`config.mk`:
```
export PLATFORM = ihp-sg13g2
export DESIGN_NAME = uart_rx_framer
export DESIGN_NICKNAME = d
export VERILOG_FILES = /design/src/rtl/uart_rx_framer.sv
export SDC_FILE = /design/constraint.sdc
export NUM_CORES = 1
export LEC_CHECK = 0
export BUFFER_PORTS_ARGS = -buffer_cell sg13g2_buf_4
export CAP_MARGIN = 0
export CORE_AREA = 20 20 83 86
export CTS_CLUSTER_DIAMETER = 150
export DETAILED_ROUTE_END_ITERATION = 10
export DIE_AREA = 0 0 103 106
export PLACE_DENSITY = 0.63
export SLEW_MARGIN = 10
export SYNTH_ARGS = -nofsm -noshare
export SYNTH_HDL_FRONTEND = slang
export SYNTH_SLANG_ARGS = --single-unit
```
`constraint.sdc`:
```
create_clock -name clk -period 1.2 [get_ports clk]
set_clock_uncertainty 0.2 [all_clocks]
set_input_delay 0.18 -clock clk [delete_from_list [all_inputs] [get_ports clk]]
set_output_delay 0.18 -clock clk [all_outputs]
set_load 0.05 [all_outputs]
```
`src/rtl/uart_rx_framer.sv`:
```
// UART receive framer: start detect, mid-bit sampling, LSB-first assembly and stop check.
// Define UART_RX_PARITY_EN to include a parity bit and the parity-checker strobe in each frame.
module uart_rx_framer #(
   parameter int unsigned INPUT_DATA_WIDTH = 8,
   parameter int unsigned CLOCKS_PER_BIT   = 16
) (
   input  logic                        clk,
   input  logic                        reset,
   input  logic                        serial_in_synced,
   output logic [INPUT_DATA_WIDTH-1:0] received_data,
   output logic                        is_parity_stage,
   output logic                        data_valid,
   output logic                        framing_error,
   output logic                        busy
);

   localparam int unsigned CNT_W = $clog2(CLOCKS_PER_BIT);
   localparam int unsigned IDX_W = $clog2(INPUT_DATA_WIDTH + 1);

   localparam logic [CNT_W-1:0] HALF_LAST = CNT_W'(CLOCKS_PER_BIT / 2 - 1);
   localparam logic [CNT_W-1:0] FULL_LAST = CNT_W'(CLOCKS_PER_BIT - 1);
   localparam logic [IDX_W-1:0] LAST_IDX  = IDX_W'(INPUT_DATA_WIDTH - 1);

`ifdef UART_RX_PARITY_EN
   localparam logic [CNT_W-1:0] PRE_LAST = CNT_W'(CLOCKS_PER_BIT - 2);
   typedef enum logic [2:0] {IDLE, START, DATA, PARITY, STOP} state_t;
`else
   typedef enum logic [2:0] {IDLE, START, DATA, STOP} state_t;
`endif

   state_t           state;
   logic [CNT_W-1:0] cnt;
   logic [IDX_W-1:0] idx;

`ifndef UART_RX_PARITY_EN
   assign is_parity_stage = 1'b0;
`endif

   // Framing FSM; counter restarts at every sample event so it never wraps mid-bit.
   always_ff @(posedge clk or posedge reset) begin
      if (reset) begin
         state         <= IDLE;
         cnt           <= '0;
         idx           <= '0;
         received_data <= '0;
         data_valid    <= 1'b0;
         framing_error <= 1'b0;
         busy          <= 1'b0;
`ifdef UART_RX_PARITY_EN
         is_parity_stage <= 1'b0;
`endif
      end else begin
         data_valid    <= 1'b0;
         framing_error <= 1'b0;
         cnt           <= cnt + CNT_W'(1);
         case (state)
            IDLE: begin
               cnt <= '0;
               if (!serial_in_synced) begin
                  state <= START;
                  busy  <= 1'b1;
               end
            end
            START: begin
               if (cnt == HALF_LAST) begin
                  cnt <= '0;
                  if (!serial_in_synced) begin
                     state <= DATA;
                  end else begin
                     state <= IDLE;
                     busy  <= 1'b0;
                  end
               end
            end
            DATA: begin
               if (cnt == FULL_LAST) begin
                  cnt           <= '0;
                  received_data <= {serial_in_synced, received_data[INPUT_DATA_WIDTH-1:1]};
                  if (idx == LAST_IDX) begin
                     idx <= '0;
`ifdef UART_RX_PARITY_EN
                     state <= PARITY;
`else
                     state <= STOP;
`endif
                  end else begin
                     idx <= idx + IDX_W'(1);
                  end
               end
            end
`ifdef UART_RX_PARITY_EN
            // Strobe opens one cycle ahead of the parity sample and closes one cycle after.
            PARITY: begin
               if (cnt == PRE_LAST) begin
                  is_parity_stage <= 1'b1;
               end
               if (cnt == FULL_LAST) begin
                  cnt   <= '0;
                  state <= STOP;
               end
            end
`endif
            STOP: begin
`ifdef UART_RX_PARITY_EN
               is_parity_stage <= 1'b0;
`endif
               if (cnt == FULL_LAST) begin
                  cnt   <= '0;
                  state <= IDLE;
                  busy  <= 1'b0;
                  if (serial_in_synced) begin
                     data_valid <= 1'b1;
                  end else begin
                     framing_error <= 1'b1;
                  end
               end
            end
            default: begin
               state <= IDLE;
               busy  <= 1'b0;
            end
         endcase
      end
   end

endmodule

```
==> key figures, run 1 <==
Critical path
  – RR Endpoint: received_data[7]
  – WP data required: 1.08 ns
  – Cells along the critical path: nand3_1 > nor3_2 > buf_2 > mux2_1
  – Crit-path slowest cell: dfrbpq_1
  – Critical Path Start Type: flop
  – Crit end category: flop
  – Critical path class: reg -> reg
  – Worst Path Arrival: 1.01 ns
  – Crit-path max cell delay: 0.25 ns
  – Reg2Reg Depth: 4
  – Max FO, Critical Path: 6
  – Reg-to-reg startpoint: cnt[0]
  – FF-to-FF setup slack: 0.06 ns

Floorplanning
  – Die height: 106 µm
  – Initial core utilization: 43.3%
  – Core area: 3770 µm²
  – Die area: 10900 µm²
  – Die width: 103 µm
  – Num tapcells: 0
  – Rows: 16
  – I/O pins: 15

Run
  – Max_cap viols: 0

Timing
  – Pins Over Slew Limit: 0
  – Final count of negative-setup-slack endpoints: 0
  – Max-fanout violation count: 0
  – Min cycle time layout: 1.14 ns
  – RSZ-0062 raised after global routing: no
  – Setup ws final: 0.0617 ns
  – Fmax: 878 MHz
  – Setup_tns: 0 ns
  – Worst slew margin: 92.8%
  – Final Hold Vio Count: 0
  – Final Cycle Share: 94.9%
  – Worst-Margin Slew: 0.181 ns

Power
  – Final Total Pwr: 0.00168 W
  – Highest ir drop seen on vdd: 3.37 mV
  – Pleak: 123 nW
  – Pwr dens: 861 nW/µm²

GRT
  – Global-route wire length before repair: 3.84 mm
  – GR Overflow Total: 0
  – Vias in the first global route: 634
  – Initial antenna violation count: 0
  – GRT Overall Usage: 3.40%
  – Pin count of the biggest net entering global routing: 9

Clocking
  – CTS tree: done
  – H-tree levels: 2
  – Inserted Clock Buffers: 5
  – Clock slew at reported path FFs: 0.06 ns
  – Sink Count: 21
  – Worst-Skew Late Latency: 0.20 ns
  – Clock buffer depth: 2
  – Root Buffer: buf_2

Synth
  – Distinct cells, synth: 23
  – Top-count cell post-synth: dfrbpq_1
  – Syn Nets: 78
  – Synth area leaders: dfrbpq_1 63%, mux2_1 8.9%, xor2_1 3.6%, nor2_1 2.7%, nand4_1 2.0%
  – Share of the synthesized area in the top cell type: 62.9%
  – Post-synth top flop: dfrbpq_1
  – Flops & latches, synth: 21
  – Most frequent cells after synthesis: 21 x dfrbpq_1, 8 x mux2_1, 6 x nor2_1
  – Seq/Total Area, Yosys: 62.9%
  – Post-Synthesis Cells: 75
  – Synthesized area: 1630 µm²
  – Synth Warn #: 1
  – Leading area contributor after synthesis: dfrbpq_1
  – Syn Area/Cell: 21.8 µm²

Routing
  – Starting DRT DRC Count: 42
  – Via density: 5.83
  – DRT Metal2 WL: 1.13 mm
  – DR WL Metal3: 1.14 mm
  – WL final: 2.30 mm
  – Routed wire per std cell: 22.3 µm
  – Remaining antenna violation count after routing: 0
  – Vias: 600
  – DR WL Metal4: 24 µm
  – DR pass1 iterations: 4
  – Residual DRC count: 0

Layout
  – Design area: 1950 µm²
  – Number of diodes: 0
  – Post-route non-filler standard cell count: 103
  – # fillers: 222
  – Fraction of final layout cells sized beyond drive strength 1: 23.3%
  – Synthesis-to-finish area growth: 19.2%
  – Nets@finish: 105

Outcome
  – Status: complete, no violations

Place
  – Post-DP HPWL: 1.70 mm
  – Port bufs: 13
  – Worst Setup Slack post-DPL: 0.0338 ns
  – Placed inst area: 1850 µm²
  – DP Cell Count: 92
  – RD Place Congestion: 0.469

Worst hold path
  – Worst hold start: idx[3]
  – Hold path cells: 2
  – Hold EP: idx[3]
  – HP Class: reg -> reg
-- layer usage --
layer   track usage, %  vias to the layer above  share of wire [%]
Metal5               0                        -                  0
Metal4               0                        0                1.0
Metal3            5.86                        3                 50
Metal2            8.05                      272                 49
Metal1               -                      325                  -
-- cells in the final DEF, fill, tap and decap left out, drive strengths merged --
master and count:
a21o 1, a21oi 2, and3 2, and4 1
buf 26, dfrbpq 21, dlygate4sd3 1, inv 7
mux2 8, nand2 3, nand2b 1, nand3 2
nand4 3, nor2 6, nor2b 3, nor3 4
nor4 1, o21ai 3, or2 1, tielo 1
xnor2 2, xor2 4
-- kinds of logic (layout without fill, tap and decap cells) --
logic type                count (synthesis)  in the layout  synth area share [%]
DFF                                      21             21                  62.9
muxes                                     8              8                  8.88
and+or+nand+nor                          27             27                  15.6
buffers and inverters                     6             34                  3.22
AOI/OAI and AO/OA                         6              6                  3.55
other                                     1              1                 0.444
xor gates and xnor gates                  6              6                  5.33
-- per-stage QoR --
stage / util, % / hold WS [ns]
after CTS: 51.1 / 0.0822
after global routing: 51.6 / 0.103
after global placement: 49.0 / 0.0587
final: 51.6 / 0.0788
after detailed placement: 49.0 / 0.0639
after floorplan: - / 0.0387
-- critical path: cells and delay by family, from the launching register on --
kind,cells,cell delay (ns)
muxes,1,0.17
DFF,1,0.25
buffers and inverters,1,0.14
and+or+nand+nor,2,0.27
-- repair_timing --
| item | in CTS | in global routing |
|---|---|---|
| hold buffers | 1 | 0 |
| hold endpoints to repair | 3 | 0 |
| setup buffers | 0 | 2 |
| setup endpoints to repair | 0 | 9 |
| resized for setup | 0 | 2 |
-- worst max-delay path by stage --
| stage | startpoint | to | slack (ns) | cells after the start |
|---|---|---|---|---|
| 2_1_floorplan | cnt[0] | received_data[0] | 0.07 | 4 |
| 3_5_place_dp | cnt[0] | received_data[1] | 0.03 | 4 |
| 3_3_place_gp | cnt[0] | received_data[1] | 0.06 | 4 |
| 6_report | cnt[0] | received_data[7] | 0.06 | 4 |
| 5_1_grt | cnt[0] | received_data[7] | 0.01 | 4 |
| 4_1_cts | cnt[0] | received_data[7] | 0.02 | 4 |
-- area by class of cell --
class                   instances  area [µm²]  share of cell area [%]
clock buffers                   5        45.4                    2.33
tie cells                       1        7.26                   0.372
inverters                       4        21.8                    1.12
multi-input cells              47         546                    28.0
repair buffers                 22         283                    14.5
flip-flops and latches         21        1030                    52.8
clock inverters                 3        16.3                   0.838
-- power breakdown --
| part | internal [W] | switching (W) |
|---|---|---|
| combinational | 0.000122 | 0.000133 |
| sequential | 0.00109 | 0.0000887 |
| clock | 0.0000909 | 0.000152 |
-- flip-flops by register name, indices dropped and copies added (netlist names) --
register and count:
cnt 4, busy 1, data_valid 1, framing_error 1
state 2, idx 4, received_data 8
Note: power is estimated with default switching activity, not from simulation.
==> run 2: changes to the inputs <==
PLACE_DENSITY = 0.61   (was 0.63)
clock period = 1.4 ns   (was 1.2 ns; I/O delays follow)
==> key figures, run 2 (synthesized netlist as in run 1, its figures left out) <==
GRT
  – GRT Overall Usage: 3.45% (+0.048 points)
  – Initial antenna violation count: 0 (unchanged)
  – Global-route wire length before repair: 3.85 mm (+0.21%)
  – Vias in the first global route: 610 (-3.8%)
  – Pin count of the biggest net entering global routing: 9 (unchanged)
  – GR Overflow Total: 0 (unchanged)

Routing
  – Routed wire per std cell: 22.7 µm (+1.7%)
  – Starting DRT DRC Count: 50 (+19%)
  – Via density: 5.74 (-1.5%)
  – Vias: 568 (-5.3%)
  – WL final: 2.25 mm (-2.3%)
  – Residual DRC count: 0 (unchanged)
  – DR pass1 iterations: 4 (unchanged)
  – Remaining antenna violation count after routing: 0 (unchanged)

Power
  – Pwr dens: 748 nW/µm² (-13%)
  – Sequential power share: 71.1% (+0.8 points)
  – Pleak: 128 nW (+4.0%)
  – NetSw: 0.000313 W (-16%)
  – Highest ir drop seen on vdd: 6.01 mV (+79%)
  – Net Sw Frac: 22.0% (-0.33 points)
  – P_int: 0.00111 W (-15%)
  – Combinational power share: 14.7% (-0.5 points)
  – Clock power share: 14.2% (-0.3 points)

Timing
  – Final Hold Vio Count: 0 (unchanged)
  – Final Cycle Share: 87.4% (-7.5 points)
  – Pins Over Slew Limit: 0 (unchanged)
  – Max-fanout violation count: 0 (unchanged)
  – Worst slew margin: 89.2% (-3.6 points)
  – RSZ-0062 raised after global routing: no
  – Final count of negative-setup-slack endpoints: 0 (unchanged)
  – Fmax: 818 MHz (-6.9%)
  – Worst-Margin Slew: 0.270 ns (+0.0890 ns)
  – Min cycle time layout: 1.22 ns (+0.0849 ns)
  – Setup_tns: 0 ns (unchanged)
  – Setup ws final: 0.177 ns (+0.115 ns)

Critical path
  – Max FO, Critical Path: 8 (+2)
  – WP data required: 1.28 ns (+0.20 ns)
  – Crit end category: flop
  – Critical path class: reg -> reg
  – Worst Path Arrival: 1.10 ns (+0.09 ns)
  – Critical Path Start Type: flop

Floorplanning
  – Die area: 10900 µm² (unchanged)
  – Num tapcells: 0 (unchanged)
  – Die height: 106 µm (unchanged)
  – Initial core utilization: 43.3% (unchanged)
  – Die width: 103 µm (unchanged)
  – Core area: 3770 µm² (unchanged)
  – I/O pins: 15 (unchanged)
  – Rows: 16 (unchanged)

Outcome
  – Status: complete, no violations

Layout
  – Commonest cells after routing, fill and taps aside: 21 x dfrbpq_1, 13 x buf_4, 8 x mux2_1
  – Design area: 1900 µm² (-2.3%)
  – Largest regs: received_data (8), cnt (4), idx (4)
  – Number of diodes: 0 (unchanged)
  – Most flops, register: received_data
  – Most common cell after layout, fill and taps aside: dfrbpq_1
  – Synthesis-to-finish area growth: 16.4%
  – Fraction of final layout cells sized beyond drive strength 1: 21.2% (-2.1 points)
  – Nets@finish: 101 (-3.8%)
  – Number of flip-flops under the largest register name: 8 (unchanged)

Place
  – RD Place Congestion: 0.469 (-0.11%)
  – Placed inst area: 1830 µm² (-1.4%)
  – Post-DP HPWL: 1.73 mm (+1.9%)
  – Worst Setup Slack post-DPL: 0.204 ns (+0.170 ns)
  – Port bufs: 13 (unchanged)

Worst hold path
  – HP Class: reg -> reg

Clocking
  – Worst-Skew Late Latency: 0.19 ns (about the same)
  – Post-CTS Setup Bufs: 0 (unchanged)
  – H-tree levels: 2 (unchanged)
  – Root Buffer: buf_2
  – Clock buffer depth: 2 (unchanged)
  – Clock slew at reported path FFs: 0.06 ns (about the same)
  – CTS tree: done
  – Post_cts resized: 0 (unchanged)
  – Sink Count: 21 (unchanged)
  – # hold bufs at CTS: 1 (unchanged)
  – Inserted Clock Buffers: 5 (unchanged)

Run
  – Max_cap viols: 0 (unchanged)
## run 2: cell types whose count changed in the layout (fill, tap and decap cells not counted)
cell and change:
buf_2 -1, buf_1 -1, buf_4 -2
## run 2: power groups by stage
stage	clock network [W]	registers (W)	logic (W)
after floorplan	0	0.00103	0.000134
after global placement	0	0.00102	0.000208
after detailed placement	0	0.00102	0.000210
after CTS	0.000212	0.00101	0.000212
after global routing	0.000240	0.00102	0.000233
final	0.000202	0.00101	0.000210
## run 2: per-layer routing
layer / vias to the layer above / wire length (µm) / track usage [%]
Metal5: - / 0 / 0
Metal4: 0 / 13 / 0
Metal3: 5 / 1060 / 5.60
Metal2: 244 / 1170 / 8.64
Metal1: 319 / - / -
## run 2: final cells by class
cell class              instances  area, µm²
clock buffers                   5       45.4
clock inverters                 3       16.3
fillers                       213       1870
inverters                       4       21.8
multi-input cells              47        546
flip-flops and latches         21       1030
tie cells                       1       7.26
repair buffers                 18        238
## run 2: critical path, stage by stage (launching register included)
cell,delay (ns)
dfrbpq_1,0.25
nand3_1,0.15
nor3_2,0.15
buf_2,0.18
mux2_1,0.18
## run 2: worst paths after layout
path,startpoint,end,slack [ns],cells after the start
min,idx[3],idx[3],0.08,2
max in group asynchronous,reset,idx[1],0.57,3
min in group asynchronous,reset,idx[3],0.16,2
max reg2reg,cnt[0],received_data[3],0.18,4
min reg2reg,idx[3],idx[3],0.08,2
max,cnt[0],received_data[3],0.18,4
## run 2: stage by stage
step / power, W / instances / hold slack [ns] / util (%)
detailed placement: 0.00123 / 90 / 0.0632 / 48.4
floorplan: 0.00117 / 75 / 0.0482 / -
finish: 0.00142 / 99 / 0.0784 / 50.4
global placement: 0.00123 / 90 / 0.0603 / 48.4
global route: 0.00149 / 99 / 0.102 / 50.4
CTS: 0.00143 / 99 / 0.0811 / 50.4
==> run 3: changes to the inputs <==
ABC_AREA = 1   (was not set)
==> key figures, run 3 <==
Outcome
  – Status: complete, no violations

Timing
  – Setup ws final: 0.181 ns (+0.00418 ns)
  – Fmax: 820 MHz (+0.34%)
  – Final Cycle Share: 87.1% (-0.30 points)
  – Worst-Margin Slew: 0.214 ns (-0.0560 ns)
  – Setup_tns: 0 ns (unchanged)
  – Worst slew margin: 91.5% (+2.2 points)
  – Pins Over Slew Limit: 0 (unchanged)
  – Min cycle time layout: 1.22 ns (-0.00418 ns)
  – Final Hold Vio Count: 0 (unchanged)
  – Final count of negative-setup-slack endpoints: 0 (unchanged)
  – RSZ-0062 raised after global routing: no
  – Max-fanout violation count: 0 (unchanged)

Synth
  – Most frequent cells after synthesis: 21 x dfrbpq_1, 14 x inv_1, 9 x nand2_1
  – Syn Area/Cell: 19.2 µm² (-12%)
  – Flops & latches, synth: 21 (unchanged)
  – Syn Nets: 89 (+14%)
  – Synth Warn #: 1 (unchanged)
  – Share of the synthesized area in the top cell type: 62.4% (-0.55 points)
  – Synthesized area: 1650 µm² (+0.89%)
  – Leading area contributor after synthesis: dfrbpq_1
  – Top-count cell post-synth: dfrbpq_1
  – Seq/Total Area, Yosys: 62.4% (-0.55 points)
  – Distinct cells, synth: 18 (-22%)
  – Synth area leaders: dfrbpq_1 62%, mux2_1 7.7%, inv_1 4.6%, nand2_1 4.0%, a21oi_1 2.8%
  – Post-Synthesis Cells: 86 (+15%)
  – Post-synth top flop: dfrbpq_1

Place
  – Port bufs: 13 (unchanged)
  – RD Place Congestion: 0.484 (+3.3%)
  – Placed inst area: 1830 µm² (+0.20%)
  – Post-DP HPWL: 1.78 mm (+3.0%)
  – Worst Setup Slack post-DPL: 0.194 ns (-0.0101 ns)

Routing
  – Vias: 593 (+4.4%)
  – Via density: 5.44 (-5.2%)
  – Routed wire per std cell: 21.0 µm (-7.4%)
  – DR WL Metal4: 21 µm (+62%)
  – WL final: 2.29 mm (+2.0%)
  – Remaining antenna violation count after routing: 0 (unchanged)
  – DR pass1 iterations: 4 (unchanged)
  – Starting DRT DRC Count: 25 (-50%)
  – DRT Metal2 WL: 1.21 mm (+3.3%)
  – DR WL Metal3: 1.06 mm (-0.28%)
  – Residual DRC count: 0 (unchanged)

Clocking
  – Sink Count: 21 (unchanged)
  – Clock slew at reported path FFs: 0.07 ns (about the same)
  – CTS tree: done
  – Post-CTS Setup Bufs: 0 (unchanged)
  – Inserted Clock Buffers: 5 (unchanged)
  – Worst-Skew Late Latency: 0.19 ns (about the same)
  – Clock buffer depth: 2 (unchanged)
  – Root Buffer: buf_2
  – H-tree levels: 2 (unchanged)

Layout
  – Final design utilization: 50.5% (+0.096 points)
  – Most flops, register: received_data
  – Design area: 1910 µm² (+0.19%)
  – Commonest cells after routing, fill and taps aside: 21 x dfrbpq_1, 17 x inv_1, 13 x buf_4
  – Most common cell after layout, fill and taps aside: dfrbpq_1
  – Synthesis-to-finish area growth: 15.6%
  – Fraction of final layout cells sized beyond drive strength 1: 20.2% (-1.0 points)
  – Number of flip-flops under the largest register name: 8 (unchanged)
  – Nets@finish: 111 (+9.9%)
  – Number of diodes: 0 (unchanged)
  – Largest regs: received_data (8), cnt (4), idx (4)

Floorplanning
  – Rows: 16 (unchanged)
  – I/O pins: 15 (unchanged)
  – Die height: 106 µm (unchanged)
  – Num tapcells: 0 (unchanged)
  – Core area: 3770 µm² (unchanged)
  – Die width: 103 µm (unchanged)
  – Initial core utilization: 43.7% (+0.38 points)
  – Die area: 10900 µm² (unchanged)

Critical path
  – Critical path class: reg -> reg
  – Crit-path slowest cell: dfrbpq_1
  – Bufs and invs on worst path: 1 (unchanged)
  – Reg-to-reg startpoint: cnt[0]
  – Cells along the critical path: nand2_2 > nor3_2 > nand2_2 > buf_1 > mux2_1
  – Critical Path Start Type: flop
  – Critical path launch point: cnt[0]
  – Max FO, Critical Path: 7 (-1)
  – WP data required: 1.28 ns (about the same)
  – FF-to-FF setup slack: 0.18 ns (about the same)
  – Crit-path max cell delay: 0.22 ns (-0.03 ns)
  – Cell mode on critical path: nand2_2
  – Worst Path Arrival: 1.10 ns (about the same)
  – Crit-path leading delay family: simple AND/OR/NAND/NOR gates
  – Crit end category: flop

Power
  – NetSw: 0.000324 W (+3.5%)
  – Net Sw Frac: 22.7% (+0.75 points)
  – P_int: 0.00110 W (-0.87%)
  – Clock power share: 14.5% (+0.3 points)
  – Highest ir drop seen on vdd: 6.41 mV (+6.6%)
  – Combinational power share: 17.7% (+3.0 points)
  – Sequential power share: 67.8% (-3.3 points)
  – Pwr dens: 747 nW/µm² (about the same)
  – Pleak: 127 nW (-1.1%)

GRT
  – Global-route wire length before repair: 3.75 mm (-2.6%)
  – Pin count of the biggest net entering global routing: 9 (unchanged)
  – GRT Overall Usage: 3.36% (-0.087 points)
  – GR Overflow Total: 0 (unchanged)
  – Initial antenna violation count: 0 (unchanged)
  – Vias in the first global route: 630 (+3.3%)

Worst hold path
  – Worst hold start: idx[2]
  – HP Class: reg -> reg

Run
  – Max_cap viols: 0 (unchanged)
==> run 3: cell count changes in the layout (fill, tap and decap cells not counted), sizes merged, moves of 2 or more <==
cell | before | now
inv | 7 | 17
nand2 | 3 | 11
xor2 | 4 | 0
a21oi | 2 | 5
nand4 | 3 | 0
nor3 | 4 | 7
and3 | 2 | 0
==> run 3: cells by family after synthesis <==
logic type,Yosys count,share of synthesized area [%]
AOI/OAI and AO/OA,9,5.17
xor gates and xnor gates,2,1.76
buffers and inverters,16,6.49
DFF,21,62.4
muxes,7,7.70
other,1,0.440
and+or+nand+nor,30,16.1
==> run 3: per-stage QoR <==
step | hold slack (ns) | std cells | total power [W]
2_1_floorplan | 0.0491 | 86 | 0.00117
3_3_place_gp | 0.0671 | 100 | 0.00123
3_5_place_dp | 0.0701 | 100 | 0.00124
4_1_cts | 0.0824 | 109 | 0.00144
5_1_grt | 0.0939 | 109 | 0.00150
6_report | 0.0812 | 109 | 0.00142
==> run 3: power groups by stage <==
| stage | clock network [W] | registers [W] | logic (W) |
|---|---|---|---|
| 6_report | 0.000207 | 0.000966 | 0.000252 |
| 5_1_grt | 0.000240 | 0.000969 | 0.000291 |
| 4_1_cts | 0.000216 | 0.000966 | 0.000254 |
| 3_5_place_dp | 0 | 0.000980 | 0.000255 |
| 3_3_place_gp | 0 | 0.000981 | 0.000246 |
| 2_1_floorplan | 0 | 0.000997 | 0.000170 |
==> run 3: timing repair <==
item / CTS / global route
gates resized for setup: 0 / 0
hold buffers: 1 / 0
hold endpoints to repair: 1 / 0
==> run 3: worst paths after layout <==
kind                       depth (start not counted)                to
setup / recovery                                   5  received_data[6]
hold / removal                                     1            idx[3]
setup reg to reg                                   5  received_data[6]
hold reg to reg                                    1            idx[3]
max in group asynchronous                          3  received_data[4]
min in group asynchronous                          2          state[0]
==> run 3: area by class of cell <==
type                       instances  area, µm²
clock buffer                       5       45.4
clock inverter                     3       16.3
fill                             210       1870
inverter                          14       76.2
multi-input combinational         48        506
sequential                        21       1030
tie                                1       7.26
timing repair buffer              17        227
==> run 3: routing by layer <==
layer | vias up | global-route usage (%) | part of all wire [%]
Metal3 | 3 | 5.53 | 46
Metal5 | - | 0 | 0
Metal4 | 0 | 0 | 0.92
Metal1 | 330 | - | -
Metal2 | 260 | 8.32 | 53
